File: src/rtl/seq_reader_11b.sv
// Read-back engine for the 11-bit string buffer: one RD/CAP/OUT trip per word.
// Define SEQ_READER_REVERSE_EN to emit words last-written first.
module seq_reader_11b #(
    parameter int DATA_W = 8,
    parameter int ADDR_W = 11
) (
    input  logic              clk,
    input  logic              reset,
    input  logic              start,
    input  logic [ADDR_W-1:0] len,
    output logic              mem_en,
    output logic [ADDR_W-1:0] mem_addr,
    input  logic [DATA_W-1:0] mem_rdata,
    output logic [DATA_W-1:0] out_data,
    output logic              out_valid,
    input  logic              out_ready,
    output logic              busy,
    output logic              done
);

    typedef enum logic [2:0] {
        S_IDLE,
        S_RD,
        S_CAP,
        S_OUT,
        S_FIN
    } state_t;

    state_t            state_q, state_d;
    logic [ADDR_W-1:0] len_q, len_d;
    logic [ADDR_W-1:0] idx_q, idx_d;
    logic [DATA_W-1:0] out_data_q, out_data_d;
    logic              last_word;

`ifdef SEQ_READER_REVERSE_EN
    assign last_word = (idx_q == '0);
`else
    assign last_word = (idx_q == len_q - ADDR_W'(1));
`endif

    always_ff @(posedge clk or posedge reset) begin
        if (reset) begin
            state_q    <= S_IDLE;
            len_q      <= '0;
            idx_q      <= '0;
            out_data_q <= '0;
        end else begin
            state_q    <= state_d;
            len_q      <= len_d;
            idx_q      <= idx_d;
            out_data_q <= out_data_d;
        end
    end

    always_comb begin
        state_d    = state_q;
        len_d      = len_q;
        idx_d      = idx_q;
        out_data_d = out_data_q;
        unique case (state_q)
            S_IDLE: begin
                if (start) begin
                    if (len == '0) begin
                        state_d = S_FIN;
                    end else begin
                        len_d   = len;
`ifdef SEQ_READER_REVERSE_EN
                        idx_d   = len - ADDR_W'(1);
`else
                        idx_d   = '0;
`endif
                        state_d = S_RD;
                    end
                end
            end
            S_RD: begin
                state_d = S_CAP;
            end
            S_CAP: begin
                // RAM data for the RD address is valid during this cycle
                out_data_d = mem_rdata;
                state_d    = S_OUT;
            end
            S_OUT: begin
                if (out_ready) begin
                    if (last_word) begin
                        state_d = S_FIN;
                    end else begin
`ifdef SEQ_READER_REVERSE_EN
                        idx_d   = idx_q - ADDR_W'(1);
`else
                        idx_d   = idx_q + ADDR_W'(1);
`endif
                        state_d = S_RD;
                    end
                end
            end
            S_FIN: begin
                state_d = S_IDLE;
            end
            default: begin
                state_d = S_IDLE;
            end
        endcase
    end

    assign mem_en    = (state_q == S_RD);
    assign mem_addr  = idx_q;
    assign out_data  = out_data_q;
    assign out_valid = (state_q == S_OUT);
    assign busy      = (state_q != S_IDLE);
    assign done      = (state_q == S_FIN);

endmodule

File: config.mk
export PLATFORM = ihp-sg13g2
export DESIGN_NAME = seq_reader_11b
export DESIGN_NICKNAME = d
export VERILOG_FILES = /design/src/rtl/seq_reader_11b.sv
export SDC_FILE = /design/constraint.sdc
export NUM_CORES = 1
export LEC_CHECK = 0
export BUFFER_PORTS_ARGS = -buffer_cell sg13g2_buf_4
export CORE_UTILIZATION = 59
export CTS_CLUSTER_SIZE = 5
export DETAILED_ROUTE_END_ITERATION = 10
export GPL_TIMING_DRIVEN = 0
export PLACE_DENSITY = 0.87
export REMOVE_ABC_BUFFERS = 1
export SYNTH_ARGS = -nofsm -noshare
export SYNTH_HDL_FRONTEND = slang
export SYNTH_SLANG_ARGS = --single-unit
File: constraint.sdc
create_clock -name clk -period 3.25 [get_ports clk]
set_clock_uncertainty 0.1 [all_clocks]
set_input_delay 0.65 -clock clk [delete_from_list [all_inputs] [get_ports clk]]
set_output_delay 0.65 -clock clk [all_outputs]
set_load 0.05 [all_outputs]
==> results of run 1 <==
[per-layer routing]
metal / wire length, µm / up-vias / share of wire (%)
Metal4: 213 / 2 / 3.3
Metal3: 2910 / 37 / 45
Metal2: 3330 / 719 / 51
Metal5: 33 / - / 0.51
Metal1: - / 866 / -
[layout make-up]
class | instances | area [µm²] | share of cell area (%)
clock buffers | 9 | 131 | 3.00
clock inverters | 7 | 38.1 | 0.875
inverters | 16 | 87.1 | 2.00
repair buffers | 60 | 762 | 17.5
multi-input cells | 145 | 1720 | 39.5
flip-flops and latches | 33 | 1620 | 37.1
[registers in the layout, summed over array words and instances (netlist names)]
register	cells
len_q	11
mem_addr	11
out_data	8
state_q	3
[where the power goes]
part,internal [mW],total (mW),switching [mW]
Clock,0.108,0.209,0.101
Combinational,0.344,0.721,0.377
Sequential,0.768,0.882,0.114
[worst paths after layout]
check	start	to	slack [ps]	cells past startpoint
max in group asynchronous	reset	mem_addr[5]$_DFFE_PP0P_	2070	4
setup / recovery	len_q[2]$_DFFE_PP0P_	mem_addr[5]$_DFFE_PP0P_	1260	10
hold / removal	out_data[4]$_DFFE_PP0P_	out_data[4]$_DFFE_PP0P_	220	1
hold reg to reg	out_data[4]$_DFFE_PP0P_	out_data[4]$_DFFE_PP0P_	220	1
setup reg to reg	len_q[2]$_DFFE_PP0P_	mem_addr[5]$_DFFE_PP0P_	1260	10
min in group asynchronous	reset	out_data[7]$_DFFE_PP0P_	830	4
[kinds of logic (layout without fill, tap and decap cells)]
family | count (synthesis) | after routing
XOR/XNOR | 7 | 7
AO/OA/AOI/OAI | 17 | 17
multiplexers | 31 | 31
flip-flops | 33 | 33
buffers and inverters | 21 | 92
AND/OR/NAND/NOR | 90 | 90
[cell usage after synthesis]
| cell type | count | area [µm²] |
|---|---|---|
| nand3b_1 | 5 | 63.5 |
| nand4_1 | 5 | 54.4 |
| nand2_1 | 6 | 43.5 |
| a22oi_1 | 2 | 21.7 |
| nor3_1 | 10 | 90.7 |
| and3_1 | 2 | 25.4 |
| xor2_1 | 1 | 14.5 |
| nor4_2 | 3 | 65.3 |
| dfrbpq_1 | 33 | 1620 |
| or3_1 | 1 | 12.7 |
| o21ai_1 | 11 | 99.8 |
| xnor2_1 | 6 | 87.1 |
| buf_8 | 2 | 47.2 |
| nor2_2 | 1 | 10.9 |
| nor4_1 | 3 | 32.7 |
| mux2_1 | 31 | 562 |
| a221oi_1 | 2 | 29.0 |
| inv_1 | 16 | 87.1 |
| or2_1 | 4 | 36.3 |
| nor2_1 | 9 | 65.3 |
| and4_1 | 1 | 14.5 |
| or4_1 | 2 | 29.0 |
| nand3_1 | 8 | 72.6 |
| nor2b_1 | 8 | 72.6 |
| and2_1 | 17 | 154 |
| nand2b_1 | 5 | 45.4 |
| buf_1 | 2 | 14.5 |
| a21oi_1 | 2 | 18.1 |
| buf_2 | 1 | 9.07 |
[worst register-to-register path: cells and delay by family, from the launching register on]
kind,cells,stage delay (ps)
buf+inv,3,520
flops,1,180
mux,2,330
simple gates,5,750
==> flow_summary.toml, run 1 <==
[floorplan]
taps = 0
fp.coreArea_um2 = 5480
rows = 19
dieArea_um2 = 12500
io_pins = 46
initial_utilization_pct = 63.8
die_w_um = 112
die_y_um = 112

[sta]
min_period_over_period_pct = 61.2
setup_ws_ps = 1260
fanout_violations = 0
min_period_ps = 1990
relSlewSlack_pct = 82.0
rsz0062_at_grt = "no"
fin_setup_tns_ps = 0
slew_violations = 0
hold_slack_ps = 222
fmax_mhz = 503
worst_slew_pin_slew_ps = 452
hold_viol_final = 0
setup_viol = 0

[hold_path]
min_path_type = "reg2reg"

[place]
dp_hpwl_um = 5150
place_ws_ps = 1140
gp_congestion = 0.497
io_buffers = 45
placed_cell_area_um2 = 4190
placed_cells = 254

[worst_setup_path]
cp_num_buf_inv = 3
end_kind = "flop"
crit_type = "reg2reg"
cp_top_family = "simple AND/OR/NAND/NOR gates"
crit_required_ps = 3250
critPathLaunchType = "flop"
critical_path.slowest_cell = "nor4_2"
cpMostUsedCell = "buf_1"
worstPathCellList = "buf_1, nor4_2, nand4_1, mux2_1, or2_1, nor4_2, buf_1, buf_1, nand3b_1, mux2_1"
slowest_delay_ps = 210
worstPathMaxFanout = 8
critPathArrivalTime_ps = 1990

[synth]
synth_mux_area_share_pct = 16.1
synth-simple-area-share_pct = 25.4
synth_cell_types = 29
yosysWarnings = 1
synthXorXnorAreaFrac_pct = 2.91
ys_ff_latch = 33
synth_compound_area_share_pct = 4.82
netlist_area_um2 = 3500
seq_area_frac_synth_pct = 46.2
synth_comb_area_leader = "simple AND/OR/NAND/NOR gates"
synthCells = 199
syn_area_per_cell_um2 = 17.6

[drt]
wl_um = 6490
vias = 1624
post_drt_wl_per_cell_um = 24.0
vias_per_cell = 6.01
drt_drc_violations_left = 0
drt_pass1_iterations = 4
initialDrtViolationCount = 119
postRouteAntennaNets = 0

[global_routing]
grt-ovfl-total = 0
grt_usage_pct = 7.72
grt_max_degree = 9
busiest_layer = "Metal2"
grt_util_metal4_pct = 0
antenna_found_initial = 0
metal3_usage_pct = 12.4
use_metal2_pct = 19.3
grt_first_pass_wirelength_um = 10600
first_global_vias = 1686

[cells_and_area]
nets = 288
drive_above_1_share_pct = 21.5
fill_cells = 214
diodes = 0
final_cell_mix = "buf_4, dfrbpq_1, mux2_1"
finalInstanceArea_um2 = 4360
final_common_cell = "buf_4"
area_growth_pct = 24.6
layoutNonFillerInstCount = 270
fin_util_pct = 79.5

[clock_network]
numCtsBuffers = 9
clock-sinks = 33
clockBufferDepth = 2
cts_hold_buf = 0
path_clk_slew_ps = 40
post_cts_resized = 0
cts-htree-levels = 3
clk_latency_ps = 220
tritoncts = "done"
cts-root-buf = "buf_4"
postCtsSetupRepairBufs = 0

[job]
drv_cap = 0

[pwr]
p_leak_nw = 104
ir_drop_mv = 6.24
power_per_cell_area_nw_per_um2 = 416
p_total_mw = 1.81

[status]
status = "finished, final reports clean"
No activity file was read; power rests on OpenSTA's default activity.
==> run 2, diff against run 1 <==
--- a/config.mk
+++ b/config.mk
@@ -6,11 +6,11 @@
 export NUM_CORES = 1
 export LEC_CHECK = 0
 export BUFFER_PORTS_ARGS = -buffer_cell sg13g2_buf_4
-export CORE_UTILIZATION = 59
+export CORE_UTILIZATION = 55
 export CTS_CLUSTER_SIZE = 5
 export DETAILED_ROUTE_END_ITERATION = 10
 export GPL_TIMING_DRIVEN = 0
-export PLACE_DENSITY = 0.87
+export PLACE_DENSITY = 0.81
 export REMOVE_ABC_BUFFERS = 1
 export SYNTH_ARGS = -nofsm -noshare
 export SYNTH_HDL_FRONTEND = slang
==> constraint.sdc (replaced) <==
create_clock -name clk -period 1.95 [get_ports clk]
set_clock_uncertainty 0.1 [all_clocks]
set_input_delay 0.39 -clock clk [delete_from_list [all_inputs] [get_ports clk]]
set_output_delay 0.39 -clock clk [all_outputs]
set_load 0.05 [all_outputs]
==> flow_summary.toml, run 2 (synthesis results as in run 1) <==
[worst_setup_path]
worstPathMaxFanout = 8
worstPathCellList = "buf_1, nor2b_2, a221oi_1, and4_1, a21oi_1, nor4_2, buf_4, buf_2, nand3b_1, mux2_1"
cp_num_buf_inv = 3
cp_top_family = "simple AND/OR/NAND/NOR gates"
end_kind = "flop"
crit_required_ps = 1960
crit_type = "reg2reg"
slowest_delay_ps = 190
critPathLaunchType = "flop"
critical_path.slowest_cell = "and4_1"
critPathArrivalTime_ps = 1830

[pwr]
seqPwrFrac_pct = 48.8
ir_drop_mv = 4.79
power_per_cell_area_nw_per_um2 = 689
p_leak_nw = 130
pwr-share-clk_pct = 11.3
combPwrFrac_pct = 39.9
p_switching_mw = 0.978
intPower_mw = 2.04
swShare_pct = 32.4
p_total_mw = 3.02

[sta]
slew_violations = 0
min_period_ps = 1820
worst_slew_pin_slew_ps = 426
setup_viol = 0
fmax_mhz = 548
hold_viol_final = 0
min_period_over_period_pct = 93.5
fanout_violations = 0
rsz0062_at_grt = "no"
relSlewSlack_pct = 83.0

[drt]
vias_per_cell = 5.88
vias = 1594
drt_drc_violations_left = 0
post_drt_wl_per_cell_um = 23.7
wl_um = 6420
postRouteAntennaNets = 0
initialDrtViolationCount = 85
drt_pass1_iterations = 4

[floorplan]
die_y_um = 115
dieArea_um2 = 13200
fp.coreArea_um2 = 5990
io_pins = 46
taps = 0
initial_utilization_pct = 58.4
rows = 20
die_w_um = 115

[clock_network]
numCtsBuffers = 9
cts-htree-levels = 3
clk_latency_ps = 220
cts_hold_buf = 0
path_clk_slew_ps = 40
clockBufferDepth = 2
cts-root-buf = "buf_4"
clock-sinks = 33
tritoncts = "done"

[global_routing]
grt_usage_pct = 7.34
grt_max_degree = 9
grt-ovfl-total = 0
first_global_vias = 1651
antenna_found_initial = 0
grt_first_pass_wirelength_um = 10400

[place]
io_buffers = 45
placed_cells = 254
dp_hpwl_um = 5160
gp_congestion = 0.487
placed_cell_area_um2 = 4190

[cells_and_area]
final_cell_mix = "buf_4, dfrbpq_1, mux2_1"
final_common_cell = "buf_4"
nets = 289
finalInstanceArea_um2 = 4380
layoutNonFillerInstCount = 271
fin_util_pct = 73.1
area_growth_pct = 25.2
drive_above_1_share_pct = 22.9
diodes = 0

[status]
status = "finished, final reports clean"

[job]
drv_cap = 0

[hold_path]
min_path_type = "reg2reg"
[run 2: cell count changes in the layout (fill, tap and decap cells not counted)]
cell     delta
buf_1       -2
buf_2       +2
buf_4       +1
nor2b_1     -1
nor2b_2     +1
[run 2: stage by stage]
step           TNS [ps]  hold slack (ps)  worst slack (ps)
4_1_cts               0              224              43.6
3_5_place_dp       -138              213             -57.0
3_3_place_gp      -48.1              210             -12.7
6_report              0              220               127
2_1_floorplan         0              182               175
5_1_grt               0              231              7.70
[run 2: worst paths after layout]
check / startpoint / endpoint / slack (ps) / cells past startpoint
max reg2reg: mem_addr[6]$_DFFE_PP0P_ / mem_addr[5]$_DFFE_PP0P_ / 130 / 10
min: out_data[7]$_DFFE_PP0P_ / out_data[7]$_DFFE_PP0P_ / 220 / 1
max in group asynchronous: reset / state_q[1]$_DFFE_PP0P_ / 880 / 4
min in group asynchronous: reset / mem_addr[3]$_DFFE_PP0P_ / 470 / 3
max: mem_addr[6]$_DFFE_PP0P_ / mem_addr[5]$_DFFE_PP0P_ / 130 / 10
min reg2reg: out_data[7]$_DFFE_PP0P_ / out_data[7]$_DFFE_PP0P_ / 220 / 1
[run 2: power by group through the flow]
stage	registers, mW	logic [mW]	clock network [mW]
final	1.47	1.20	0.341
after global placement	1.49	1.15	0
after global routing	1.51	1.29	0.385
after CTS	1.47	1.20	0.348
after detailed placement	1.48	1.20	0
after floorplan	1.65	0.640	0
[run 2: layout make-up]
type	count	area (µm²)
clock inverter	7	38.1
multi-input combinational	145	1730
clock buffer	9	131
sequential	33	1620
inverter	16	87.1
timing repair buffer	61	780
fill	282	1610
[run 2: timing repair]
action | CTS | global route
pin swaps | 0 | 1
hold endpoints to repair | 0 | 0
endpoints found under the setup margin | 4 | 4
setup buffers | 0 | 1
gates resized for setup | 2 | 3
[run 2: worst reg2reg max path, stage by stage, from the launching register on]
cell and delay (ps):
dfrbpq_1 180, buf_1 140, nor2b_2 130, a221oi_1 160
and4_1 190, a21oi_1 110, nor4_2 160, buf_4 150
buf_2 130, nand3b_1 100, mux2_1 160
[run 2: layer usage]
layer,wire length [µm],up-vias,track usage [%]
Metal1,-,860,-
Metal2,3400,691,18.6
Metal3,2850,41,11.5
Metal4,157,2,0.0737
Metal5,14,-,0
==> run 3, diff against run 2 <==
--- a/config.mk
+++ b/config.mk
@@ -6,11 +6,11 @@
 export NUM_CORES = 1
 export LEC_CHECK = 0
 export BUFFER_PORTS_ARGS = -buffer_cell sg13g2_buf_4
-export CORE_UTILIZATION = 55
+export CORE_UTILIZATION = 53
 export CTS_CLUSTER_SIZE = 5
 export DETAILED_ROUTE_END_ITERATION = 10
 export GPL_TIMING_DRIVEN = 0
-export PLACE_DENSITY = 0.81
+export PLACE_DENSITY = 0.79
 export REMOVE_ABC_BUFFERS = 1
 export SYNTH_ARGS = -nofsm -noshare
 export SYNTH_HDL_FRONTEND = slang
==> flow_summary.toml, run 3 (synthesis results as in run 1) <==
[sta]
rsz0062_at_grt = "no"
relSlewSlack_pct = 82.8
fin_setup_tns_ps = 0
worst_slew_pin_slew_ps = 431
fmax_mhz = 555
setup_ws_ps = 150
fanout_violations = 0
setup_viol = 0
slew_violations = 0
hold_viol_final = 0
min_period_over_period_pct = 92.3
min_period_ps = 1800

[clock_network]
cts-root-buf = "buf_4"
clockBufferDepth = 2
cts_hold_buf = 0
clk_latency_ps = 220
tritoncts = "done"
path_clk_slew_ps = 40
clock-sinks = 33
numCtsBuffers = 9
cts-htree-levels = 3

[pwr]
power_per_cell_area_nw_per_um2 = 691
p_leak_nw = 157
ir_drop_mv = 6.53

[hold_path]
min-delay-start = "out_data[2]$_DFFE_PP0P_"
min_path_type = "reg2reg"
min_to = "out_data[2]$_DFFE_PP0P_"
hold_depth = 1

[global_routing]
grt_max_degree = 9
grt_usage_pct = 6.90
grt_first_pass_wirelength_um = 10400
grt-ovfl-total = 0
antenna_found_initial = 0
first_global_vias = 1678

[floorplan]
fp.coreArea_um2 = 6400
initial_utilization_pct = 54.6
dieArea_um2 = 13500
rows = 21
die_y_um = 116
die_w_um = 116
taps = 0
io_pins = 46

[place]
io_buffers = 45
placed_cells = 253
gp_congestion = 0.517
place_ws_ps = -93.5
dp_hpwl_um = 5060

[drt]
drt_pass1_iterations = 4
post_drt_wl_per_cell_um = 23.8
drt_drc_violations_left = 0
initialDrtViolationCount = 115
vias_per_cell = 5.86
postRouteAntennaNets = 0
vias = 1588
wl_um = 6450

[worst_setup_path]
end_kind = "flop"
r2r-start = "len_q[2]$_DFFE_PP0P_"
critPathArrivalTime_ps = 1810
critPathLaunchType = "flop"
rrSetupSlack_ps = 150
r2r_cells = 10
timing.rr.end = "mem_addr[0]$_DFFE_PP0P_"
crit_required_ps = 1960
worstPathMaxFanout = 8
crit_type = "reg2reg"
cp-startpoint = "len_q[2]$_DFFE_PP0P_"

[cells_and_area]
final_common_cell = "buf_4"
final_cell_mix = "buf_4, dfrbpq_1, mux2_1"
diodes = 0
nets = 289
drive_above_1_share_pct = 22.5
layoutNonFillerInstCount = 271
area_growth_pct = 25.3

[job]
drv_cap = 0

[status]
status = "finished, final reports clean"
==> run 3: changes by cell type in the layout (fill, tap and decap cells not counted) <==
cell,before,now
nor2b_2,1,0
buf_2,2,1
buf_4,55,56
nor2b_1,7,8
==> run 3: metrics by stage <==
step | power, mW | utilization, % | hold WS (ps) | instance area [µm²]
after global placement | 2.65 | 63.7 | 207 | 4080
after CTS | 3.04 | 68.0 | 225 | 4350
final | 3.03 | 68.4 | 222 | 4380
after detailed placement | 2.68 | 65.3 | 212 | 4180
after floorplan | 2.29 | - | 182 | 3430
after global routing | 3.19 | 68.4 | 235 | 4380
==> run 3: routing by layer <==
metal / share of wire, % / global-route usage, % / wire (µm)
Metal2: 52 / 17.4 / 3360
Metal3: 45 / 10.8 / 2910
Metal4: 2.7 / 0.246 / 176
Metal5: 0 / 0 / 0
==> run 3: where the power goes <==
group / internal (mW) / switching, mW / total (mW)
Sequential: 1.28 / 0.193 / 1.47
Combinational: 0.580 / 0.626 / 1.21
Clock: 0.180 / 0.168 / 0.348
Total: 2.04 / 0.987 / 3.03
==> run 3: critical path, cell delays in order, from the launching register on <==
cell and delay [ps]:
dfrbpq_1 200, buf_4 110, nor4_2 140, nand4_1 160, mux2_1 180, or2_1 130, nor4_2 140, buf_4 140
buf_1 120, nand2b_1 100, mux2_1 160
==> run 3: how the worst max path moves through the flow <==
stage / endpoint / slack, ps / cells after the start
4_1_cts: mem_addr[4]$_DFFE_PP0P_ / 6 / 10
3_3_place_gp: mem_addr[3]$_DFFE_PP0P_ / -90 / 7
5_1_grt: mem_addr[0]$_DFFE_PP0P_ / 20 / 10
2_1_floorplan: mem_addr[1]$_DFFE_PP0P_ / 170 / 7
3_5_place_dp: mem_addr[4]$_DFFE_PP0P_ / -90 / 10
6_report: mem_addr[0]$_DFFE_PP0P_ / 150 / 10
==> run 3: final cells by class <==
cell class                      count  area (µm²)
Fill cell                         306        2020
Multi-Input combinational cell    145        1720
Sequential cell                    33        1620
Timing Repair Buffer               61         786
Clock buffer                        9         131
Inverter                           16        87.1
Clock inverter                      7        38.1
==> run 3: what timing repair did <==
item / in CTS / in global routing
setup buffers: 0 / 2
resized for setup: 2 / 3
endpoints found under the setup margin: 6 / 8
pin swaps: 0 / 2
